### src/rtl/minmax_window_tracker_if.sv
// Stream bundle for the min/max window tracker: sample input handshake,
// window-result output handshake and the running status flags.
//
// Handshake rules (both directions): a transfer happens on a rising clk edge
// where valid and ready are both high; ready never depends on valid, and a
// producer holding valid keeps its data stable until the transfer.
interface minmax_window_tracker_if #(
  parameter int WIDTH  = 3,
  parameter int WINDOW = 4
);
  localparam int CNT_W = $clog2(WINDOW + 1);

  logic             in_valid;
  logic [WIDTH-1:0] in_data;
  logic             in_ready;
  logic             out_valid;
  logic             out_ready;
  logic [WIDTH-1:0] out_max;
  logic [WIDTH-1:0] out_min;
  logic             max_eq_min;
  logic             new_max;
  logic             new_min;
  logic [CNT_W-1:0] sample_cnt;

  // Producer of samples / consumer of window results
  modport master (
    output in_valid, in_data, out_ready,
    input  in_ready, out_valid, out_max, out_min, max_eq_min,
           new_max, new_min, sample_cnt
  );

  // The tracker itself
  modport slave (
    input  in_valid, in_data, out_ready,
    output in_ready, out_valid, out_max, out_min, max_eq_min,
           new_max, new_min, sample_cnt
  );
endinterface

### src/rtl/minmax_window_tracker.sv
// Running max/min tracker over windows of WINDOW unsigned samples.
// IDLE waits for the first sample of a window, TRACK folds further samples
// into the running max/min, HOLD presents the window result until taken.
module minmax_window_tracker #(
  parameter int WIDTH  = 3,
  parameter int WINDOW = 4
) (
  input  logic                     clk,
  input  logic                     rst_n,
  input  logic                     clear,
  minmax_window_tracker_if.slave   bus,
  output logic [1:0]               state_dbg
);
  localparam int CNT_W = $clog2(WINDOW + 1);

  typedef enum logic [1:0] {
    IDLE  = 2'd0,
    TRACK = 2'd1,
    HOLD  = 2'd2
  } state_t;

  state_t           state_q, state_d;
  logic [WIDTH-1:0] max_q, max_d;
  logic [WIDTH-1:0] min_q, min_d;
  logic [CNT_W-1:0] cnt_q, cnt_d;
  logic             new_max_q, new_max_d;
  logic             new_min_q, new_min_d;
  logic             accept;

  // Sample acceptance; ready is a pure function of state
  assign accept = bus.in_valid && (state_q != HOLD);

  // Next-state and next-datapath; both comparisons use pre-update max/min
  always_comb begin
    state_d   = state_q;
    max_d     = max_q;
    min_d     = min_q;
    cnt_d     = cnt_q;
    new_max_d = 1'b0;
    new_min_d = 1'b0;

    if (clear) begin
      // Window abort wins over everything; an offered sample is dropped
      state_d = IDLE;
      max_d   = '0;
      min_d   = '0;
      cnt_d   = '0;
    end else begin
      case (state_q)
        IDLE: begin
          if (accept) begin
            max_d     = bus.in_data;
            min_d     = bus.in_data;
            new_max_d = 1'b1;
            new_min_d = 1'b1;
            cnt_d     = CNT_W'(1);
            state_d   = (WINDOW == 1) ? HOLD : TRACK;
          end
        end
        TRACK: begin
          if (accept) begin
            if (bus.in_data > max_q) begin
              max_d     = bus.in_data;
              new_max_d = 1'b1;
            end
            if (bus.in_data < min_q) begin
              min_d     = bus.in_data;
              new_min_d = 1'b1;
            end
            cnt_d = cnt_q + CNT_W'(1);
            if (cnt_q == CNT_W'(WINDOW - 1)) begin
              state_d = HOLD;
            end
          end
        end
        HOLD: begin
          // max/min are kept visible after hand-off until the next sample
          if (bus.out_ready) begin
            state_d = IDLE;
            cnt_d   = '0;
          end
        end
        default: begin
          state_d = IDLE;
          max_d   = '0;
          min_d   = '0;
          cnt_d   = '0;
        end
      endcase
    end
  end

  // State and datapath registers with asynchronous active-low reset
  always_ff @(posedge clk or negedge rst_n) begin
    if (!rst_n) begin
      state_q   <= IDLE;
      max_q     <= '0;
      min_q     <= '0;
      cnt_q     <= '0;
      new_max_q <= 1'b0;
      new_min_q <= 1'b0;
    end else begin
      state_q   <= state_d;
      max_q     <= max_d;
      min_q     <= min_d;
      cnt_q     <= cnt_d;
      new_max_q <= new_max_d;
      new_min_q <= new_min_d;
    end
  end

  assign bus.in_ready   = (state_q != HOLD);
  assign bus.out_valid  = (state_q == HOLD);
  assign bus.out_max    = max_q;
  assign bus.out_min    = min_q;
  assign bus.max_eq_min = (cnt_q != '0) && (max_q == min_q);
  assign bus.new_max    = new_max_q;
  assign bus.new_min    = new_min_q;
  assign bus.sample_cnt = cnt_q;
  assign state_dbg      = state_q;

endmodule

### src/flat_wrapper.sv
// flat-port wrapper written by rule: the top's interface ports become plain ports
module minmax_window_tracker_flat 
#(
  parameter int WIDTH  = 3,
  parameter int WINDOW = 4
)
  (clk, rst_n, clear, state_dbg, bus_in_valid, bus_in_data, bus_out_ready, bus_in_ready, bus_out_valid, bus_out_max, bus_out_min, bus_max_eq_min, bus_new_max, bus_new_min, bus_sample_cnt);
  minmax_window_tracker_if #(.WIDTH(WIDTH), .WINDOW(WINDOW)) bus_i ();
  input  logic clk;
  input  logic rst_n;
  input  logic clear;
  output logic [1:0] state_dbg;
  input wire logic [$bits(bus_i.in_valid)-1:0] bus_in_valid;
  input wire logic [$bits(bus_i.in_data)-1:0] bus_in_data;
  input wire logic [$bits(bus_i.out_ready)-1:0] bus_out_ready;
  output wire logic [$bits(bus_i.in_ready)-1:0] bus_in_ready;
  output wire logic [$bits(bus_i.out_valid)-1:0] bus_out_valid;
  output wire logic [$bits(bus_i.out_max)-1:0] bus_out_max;
  output wire logic [$bits(bus_i.out_min)-1:0] bus_out_min;
  output wire logic [$bits(bus_i.max_eq_min)-1:0] bus_max_eq_min;
  output wire logic [$bits(bus_i.new_max)-1:0] bus_new_max;
  output wire logic [$bits(bus_i.new_min)-1:0] bus_new_min;
  output wire logic [$bits(bus_i.sample_cnt)-1:0] bus_sample_cnt;
  assign bus_i.in_valid = bus_in_valid;
  assign bus_i.in_data = bus_in_data;
  assign bus_i.out_ready = bus_out_ready;
  assign bus_in_ready = bus_i.in_ready;
  assign bus_out_valid = bus_i.out_valid;
  assign bus_out_max = bus_i.out_max;
  assign bus_out_min = bus_i.out_min;
  assign bus_max_eq_min = bus_i.max_eq_min;
  assign bus_new_max = bus_i.new_max;
  assign bus_new_min = bus_i.new_min;
  assign bus_sample_cnt = bus_i.sample_cnt;
  minmax_window_tracker #(.WIDTH(WIDTH), .WINDOW(WINDOW)) u_core (.clk(clk), .rst_n(rst_n), .clear(clear), .bus(bus_i), .state_dbg(state_dbg));
endmodule
### config.mk
export PLATFORM = asap7
export DESIGN_NAME = minmax_window_tracker_flat
export DESIGN_NICKNAME = d
export VERILOG_FILES = /design/src/rtl/minmax_window_tracker_if.sv /design/src/rtl/minmax_window_tracker.sv /design/src/flat_wrapper.sv
export SDC_FILE = /design/constraint.sdc
export NUM_CORES = 1
export LEC_CHECK = 0
export ABC_AREA = 1
export BUFFER_PORTS_ARGS = -buffer_cell BUFx2_ASAP7_75t_R
export CORE_MARGIN = 1
export CORE_UTILIZATION = 44
export CORNER = BC
export CTS_BUF_LIST = BUFx8_ASAP7_75t_R
export DETAILED_ROUTE_END_ITERATION = 12
export GPL_TIMING_DRIVEN = 0
export PLACE_DENSITY = 0.71
export SLEW_MARGIN = 20
export SYNTH_ARGS = -nofsm -noshare
export SYNTH_HDL_FRONTEND = slang
export SYNTH_SLANG_ARGS = --single-unit
### constraint.sdc
# times in ps, capacitances in fF
create_clock -name clk -period 425 [get_ports clk]
set_input_delay 85 -clock clk [delete_from_list [all_inputs] [get_ports clk]]
set_output_delay 85 -clock clk [all_outputs]
set_load 1 [all_outputs]
Word-level counts from Yosys, hierarchy flattened
Index checks and enable logic that the tools add are counted.
{ "totals": {"ff_bits": 13, "in_bits": 8, "out_inout_bits": 16, "word_cells": 58} }
{ "classes": {"addsub": 1, "order_cmp": 2, "eq_ne": 12, "mux": 29, "reduce_logical": 8} }
{ "ops": {"columns": ["op", "n"], "rows": [
  ["3-bit two-way mux", 11],
  ["3-bit case mux with 3 select lines", 3],
  ["3-bit by 2-bit != test with 1-bit output (second input constant)", 5],
  ["4-bit AND reduction", 3],
  ["2-bit two-way mux", 5],
  ["1-bit two-way mux", 7],
  ["2-bit case mux with 3 select lines", 1],
  ["2-bit != test (second input constant)", 2],
  ["1-bit case mux with 2 select lines", 2],
  ["3-bit by 1-bit adder with 3-bit output (second input constant)", 1],
  ["3-bit by 2-bit equality test with 1-bit output (second input constant)", 1],
  ["3-bit equality test", 1],
  ["3-bit greater-than comparator", 1],
  ["3-bit < comparator", 1],
  ["3-bit != test (second input constant)", 1],
  ["3-bit AND reduction", 1],
  ["3-bit nonzero test", 1],
  ["2-bit by 1-bit equality test with 1-bit output (second input constant)", 1],
  ["2-bit equality test (second input constant)", 1],
  ["1-bit logical AND", 2],
  ["2-bit logical NOT", 1]
]} }

Depth between registers and ports, before layout
Gate-level depths: netlist of the first run.
{ "depth": {"ltp_word": 5, "mapped_depth": 8} }

Least setup slack after synthesis of the first run
No wires, ideal clock.
{ "synth_path": {"path_kind": "register -> output", "startpoint": "register u_core.min_q[2], in the netlist u_core.bus.out_min[2]", "endpoint": "output port bus_max_eq_min", "t_arrival_ps": 111.0, "path_slack_ps": 229.0, "stages_incl_launch_ff": 4, "n_path_buf": 0, "cell_sequence": "DFFASRHQNx1 > XNOR2x2 > OA21x2 > AND3x1"} }
{ "synth_via": {"elab_chain_len": 2} }
{ "synth_rtl": {"columns": ["item", "line", "text"], "rows": [
  ["from (decl)", "minmax_window_tracker.sv:24", "logic [WIDTH-1:0] min_q, min_d;"],
  ["from (signal assigned)", "minmax_window_tracker.sv:105", "min_q <= min_d;"],
  ["3-bit equality test", "minmax_window_tracker.sv:116", "assign bus.max_eq_min = (cnt_q != '0) && (max_q == min_q);"],
  ["1-bit logical AND", "minmax_window_tracker.sv:116", null],
  ["to (decl)", "flat_wrapper.sv:20", "output wire logic [$bits(bus_i.max_eq_min)-1:0] bus_max_eq_min;"]
]} }
No other way between the ends.

Final worst setup path of the first run
Ends and elaborated chain as after synthesis.

==> metrics.csv, run 1 <==
stage,metric,value,unit
grt,grt ovf,0,
synth,largest area contributor in the netlist,DFFASRHQNx1,
clock_tree,htree depth,1,
synth,Netlist cell types,21,
clock_tree,CTS buffer count,3,
clock_tree,root buf cell,BUFx8,
clock_tree,hold_buf cts,0,
clock_tree,CTS tree,built,
routing,Detailed Routing Iterations Pass 1,2,
clock_tree,post-CTS setup buffer count,0,
routing,wire length on M3,129,µm
pwr,Final Power,0.000147,W
clock_tree,worst skew pair latency,33,ps
die,initial core utilization,45.0,%
routing,Remaining DRCs,0,
die,Die Y-Extent,7.76,µm
sta,relative slew slack,81.8,%
synth,synth top area cells,"DFFASRHQNx1 (34%), NAND2x1 (17%), NOR2x1 (7.8%)",
setup_path,flop2flop setup slack,248,ps
routing,average wire per standard cell,1.28,µm
clock_tree,CTS Buffer Depth,2,
routing,vias,1065,
place,RD Place Congestion,0.483,
hold_path,Worst Hold Class,in -> async,
sta,Slew Limit Fails,0,
routing,wire length on M4,20,µm
die,die area,60.2,µm²
setup_path,nature of the critical path endpoint,primary output,
sta,RSZ-0062 raised after global routing,no,
routing,post-route ant nets,0,
setup_path,Worst R2R Start,u_core.state_dbg[0],
pwr,pwr dens,7980,nW/µm²
synth,syn avg cell area,0.120,µm²
setup_path,CP max FO,5,
die,die width,7.76,µm
sta,final worst path period share,58.1,%
grt,largest net degree at the start of global routing,14,
final_layout,Final nets,167,
final_layout,n_diodes,0,
setup_path,"Data required, critical path",340,ps
routing,WL final,256,µm
sta,Final setup viols,0,
final_layout,most frequent cells in the layout,"NAND2x1 (28), BUFx2 (25), INVx1 (18)",
setup_path,CP Data Arrival Time,162,ps
die,Core Area,32.5,µm²
sta,final clock skew,1.52,ps
sta,crit path time final,247,ps
sta,"Hold Vio Cnt, Final",0,
clock_tree,number of gates resized after cts,0,
routing,DRT iter0 DRCs,31,
routing,number of vias per cell,5.33,
final_layout,share of cells above drive strength 1,31.6,%
pwr,Worst IR Drop VDD,0.00396,V
final_layout,"commonest non-fill, non-tap cell in the layout",NAND2x1,
grt,global-route wire length before repair,437,µm
setup_path,FF-to-FF path depth,6,
setup_path,critical path launch point type,flip-flop,
place,DP Wirelength,209,µm
place,Area after DPL,17.8,µm²
synth,mapped cell area,14.6,µm²
grt,vias in the first global route,1078,
die,Ports,24,
sta,setup ws final,178,ps
synth,number of synthesis warnings,1,
pwr,leakage,9.50,nW
place,number of I/O port buffers,20,
place,pre-CTS WS,211,ps
sta,Worst-Margin Slew,58.3,ps
setup_path,Reg-to-Reg End,u_core.bus.out_min[0],
synth,sequential area share after synthesis,33.8,%
sta,Max Fclk,4050,MHz
die,row count,21,
final_layout,Final Cell Area,18.4,µm²
setup_path,Setup Crit Path Kind,reg -> out,
synth,Syn Inst Count,122,
synth,Seq cells post-synth,13,
synth,area share of the largest cell type after synthesis,33.8,%
grt,GRT Util Overall,5.60,%
routing,M2 Wirelength,92,µm
final_layout,final core utilization,56.6,%
clock_tree,clk slew on worst S/H paths,10,ps
status,status,"complete, no violations",
clock_tree,# clock sinks,13,
job,Max Cap Viol,0,
sta,setup TNS,0,ps
final_layout,area delta synth->final,25.9,%
-- synth_stat cells (all sizes together) --
library cell	count
AND2	3
AND3	6
AO21	2
AO32	1
AOI21	4
AOI22	2
BUF	5
DFFASRHQN	13
INV	23
NAND2	31
NOR2	14
OA21	6
OAI21	6
OAI22	2
TIEHI	1
XNOR2	3
-- critical path, stage by stage (launching register included) --
cell and delay [ps]:
DFFASRHQNx1 56, XNOR2x2 27, OA21x2 16, AND3x1 17, BUFx2 14
-- worst max path at each step --
stage | startpoint | endpoint | slack [ps] | cells past startpoint
2_1_floorplan | u_core.bus.out_min[2] | bus_max_eq_min | 229 | 3
3_3_place_gp | clear | u_core.bus.out_min[0] | 211 | 7
3_5_place_dp | clear | u_core.bus.out_max[1] | 211 | 7
4_1_cts | u_core.bus.out_min[2] | bus_max_eq_min | 177 | 4
5_1_grt | u_core.bus.out_min[2] | bus_max_eq_min | 175 | 4
6_report | u_core.bus.out_min[2] | bus_max_eq_min | 178 | 4
-- flip-flops by register name, indices dropped and copies added (netlist names) --
register,count
u_core.bus.out_max,3
u_core.bus.out_min,3
u_core.bus.sample_cnt,3
u_core.state_dbg,2
u_core.bus.new_max,1
u_core.bus.new_min,1
-- cells by family (layout without fill, tap and decap cells) --
family / after synthesis / after routing / synth area share, %
flip-flops: 13 / 13 / 33.8
AND/OR/NAND/NOR: 54 / 54 / 34.0
buffers and inverters: 28 / 52 / 10.5
AO/OA/AOI/OAI: 23 / 23 / 18.2
XOR/XNOR: 3 / 3 / 3.30
other: 1 / 13 / 0.300
-- power breakdown --
part | total, W | switching, W | internal (W)
combinational | 0.0000525 | 0.0000289 | 0.0000235
sequential | 0.0000451 | 0.00000641 | 0.0000387
clock | 0.0000490 | 0.0000166 | 0.0000324
total | 0.000147 | 0.0000520 | 0.0000947
-- cell type report --
type / count / area (µm²)
tap: 42 / 1.22
sequential: 13 / 4.93
tie: 13 / 0.569
clock buffer: 3 / 0.525
clock inverter: 1 / 0.0437
fill: 198 / 14.1
multi-input combinational: 80 / 8.09
inverter: 23 / 1.17
buffer: 5 / 0.365
timing repair buffer: 20 / 1.46
-- metrics by stage --
| stage | hold slack, ps | instances |
|---|---|---|
| 6_report | 55.1 | 200 |
| 2_1_floorplan | 56.0 | 134 |
| 3_3_place_gp | 56.8 | 196 |
| 3_5_place_dp | 58.8 | 196 |
| 4_1_cts | 56.9 | 200 |
| 5_1_grt | 56.7 | 200 |
-- metal layers --
metal	vias up	track usage (%)	part of all wire, %
M5	0	2.33	5.5
M3	58	11.9	50
M1	430	-	-
M7	-	0	0
M6	0	0	0
M2	558	11.5	36
M4	19	1.68	7.8
No activity file was read; power rests on OpenSTA's default activity.
==> run 2, diff against run 1 <==
--- a/config.mk
+++ b/config.mk
@@ -13,7 +13,7 @@
 export CTS_BUF_LIST = BUFx8_ASAP7_75t_R
 export DETAILED_ROUTE_END_ITERATION = 12
 export GPL_TIMING_DRIVEN = 0
-export PLACE_DENSITY = 0.71
+export PLACE_DENSITY = 0.73
 export SLEW_MARGIN = 20
 export SYNTH_ARGS = -nofsm -noshare
 export SYNTH_HDL_FRONTEND = slang
==> constraint.sdc (replaced) <==
# times in ps, capacitances in fF
create_clock -name clk -period 204 [get_ports clk]
set_input_delay 40.8 -clock clk [delete_from_list [all_inputs] [get_ports clk]]
set_output_delay 40.8 -clock clk [all_outputs]
set_load 1 [all_outputs]
==> run 2 against run 1 <==
Power rose by 110%. Critical endpoint unchanged. Via count rose by 3.8%. Setup slack got worse by 170 ps. Utilization rose by 0.85 points. Largest cell class unchanged. Global-route usage barely moved. Clock skew fell by 0.43 ps. Cell count rose by 1.5%. Non-clock buffer count rose by 3. Wire length rose by 3.9%. Highest routed layer unchanged. Die area did not move. Clock-buffer cell count did not move.
==> metrics.csv, run 2 (synthesis results as in run 1) <==
stage,metric,value,unit
status,status,"complete, no violations",
sta,RSZ-0062 raised after global routing,no,
place,DP Wirelength,212,µm
setup_path,nature of the critical path endpoint,primary output,
routing,wire length on M3,139,µm
routing,post-route ant nets,0,
sta,setup TNS,0,ps
pwr,pwr dens,16700,nW/µm²
hold_path,Worst Hold Class,in -> async,
setup_path,critical path launch point type,flip-flop,
grt,global-route wire length before repair,436,µm
die,die area,60.2,µm²
pwr,leakage,9.81,nW
clock_tree,CTS tree,built,
place,RD Place Congestion,0.485,
pwr,Clock power frac,33.6,%
sta,Slew Limit Fails,0,
final_layout,Post-Layout Cell Count,203,
final_layout,"commonest non-fill, non-tap cell in the layout",NAND2x1,
routing,DRT iter0 DRCs,24,
job,Max Cap Viol,0,
die,Die Y-Extent,7.76,µm
die,Ports,24,
pwr,sw power,0.000112,W
clock_tree,worst skew pair latency,33,ps
sta,Final setup viols,0,
routing,wire length on M4,19,µm
sta,final clock skew,1.09,ps
die,initial core utilization,45.0,%
routing,number of vias per cell,5.45,
routing,Detailed Routing Iterations Pass 1,2,
place,Area after DPL,17.8,µm²
pwr,switching share of power,35.8,%
final_layout,share of cells above drive strength 1,33.5,%
final_layout,most frequent cells in the layout,"NAND2x1 (28), BUFx2 (25), INVx1 (17)",
sta,Max Fclk,5230,MHz
clock_tree,# clock sinks,13,
grt,largest net degree at the start of global routing,14,
pwr,P_int,0.000200,W
sta,setup ws final,12.7,ps
final_layout,area occupied by registers,4.93,µm²
sta,Worst-Margin Slew,59.9,ps
sta,"Hold Vio Cnt, Final",0,
place,pre-CTS WS,30.0,ps
final_layout,area delta synth->final,27.8,%
routing,WL final,266,µm
final_layout,fillcell total,173,
clock_tree,root buf cell,BUFx8,
clock_tree,clk slew on worst S/H paths,10,ps
die,row count,21,
pwr,Reg power frac,29.6,%
routing,average wire per standard cell,1.31,µm
grt,vias in the first global route,1087,
final_layout,n_diodes,0,
routing,highest routing layer actually used,M5,
routing,vias,1106,
setup_path,CP max FO,6,
grt,grt ovf,0,
final_layout,Final Cell Area,18.6,µm²
final_layout,Final nets,170,
clock_tree,htree depth,1,
sta,relative slew slack,81.3,%
clock_tree,CTS Buffer Depth,2,
die,Core Area,32.5,µm²
place,placed insts,196,
setup_path,Setup Crit Path Kind,reg -> out,
final_layout,multi-input combinational cell area,8.09,µm²
setup_path,CP Data Arrival Time,150,ps
routing,Remaining DRCs,0,
routing,M2 Wirelength,92,µm
die,die width,7.76,µm
place,number of I/O port buffers,20,
grt,GRT Util Overall,5.62,%
pwr,Worst IR Drop VDD,0.00811,V
clock_tree,CTS buffer count,3,
sta,final worst path period share,93.8,%
setup_path,"Data required, critical path",163,ps
pwr,Gate power share,36.8,%
sta,crit path time final,191,ps
-- run 2: cell types whose count changed in the layout (fill, tap and decap cells not counted) --
cell,previous run,this run
BUFx3,0,3
INVx1,18,17
INVx2,3,4
-- run 2: area by class of cell --
class / instances / share of cell area (%)
clock inverters: 1 / 0.313
inverters: 23 / 6.25
flip-flops and latches: 13 / 26.4
plain buffers: 5 / 1.95
multi-input cells: 80 / 43.4
clock buffers: 3 / 2.81
repair buffers: 23 / 9.23
well taps: 42 / 6.57
tie cells: 13 / 3.05
-- run 2: repair_timing --
| item | 4_1_cts | 5_1_grt |
|---|---|---|
| setup buffers | 0 | 3 |
| hold buffers | 0 | 0 |
| endpoints found under the setup margin | 0 | 1 |
| resized for setup | 0 | 0 |
-- run 2: worst max-delay path, stage by stage (launching register included) --
cell and delay (ps):
DFFASRHQNx1 39, BUFx2 23, XNOR2x2 23, AND3x1 17
BUFx2 14
-- run 2: worst paths after layout --
kind,from,end,slack (ps),depth (start not counted)
min reg2reg,u_core.bus.sample_cnt[0],u_core.bus.sample_cnt[1],59,2
max in group asynchronous,rst_n,u_core.bus.out_max[0],182,1
max,u_core.bus.out_min[1],bus_max_eq_min,13,4
max reg2reg,u_core.state_dbg[0],u_core.bus.out_min[2],28,6
min in group clk,bus_out_ready,u_core.state_dbg[1],28,3
min,rst_n,u_core.state_dbg[0],11,1
-- run 2: per-stage QoR --
step | hold slack [ps] | utilization (%) | power (W)
final | 11.0 | 57.5 | 0.000312
after global routing | 11.9 | 57.5 | 0.000322
after CTS | 12.4 | 56.6 | 0.000309
after detailed placement | 45.1 | 54.9 | 0.000205
after global placement | 45.2 | 54.9 | 0.000204
after floorplan | 23.9 | - | 0.000181
-- run 2: layer usage --
layer  track usage [%]  up-vias
M3                12.2       54
M2                10.9      593
M5                2.25        0
M4                2.03       23
M1                   -      436
M6                   0        0
M7                   0        -
-- run 2: power by group through the flow --
| stage | logic, W | registers (W) | clock network [W] |
|---|---|---|---|
| 2_1_floorplan | 0.0000870 | 0.0000938 | 0 |
| 3_3_place_gp | 0.000109 | 0.0000947 | 0 |
| 3_5_place_dp | 0.000110 | 0.0000952 | 0 |
| 4_1_cts | 0.000110 | 0.0000940 | 0.000105 |
| 5_1_grt | 0.000120 | 0.0000931 | 0.000108 |
| 6_report | 0.000115 | 0.0000924 | 0.000105 |
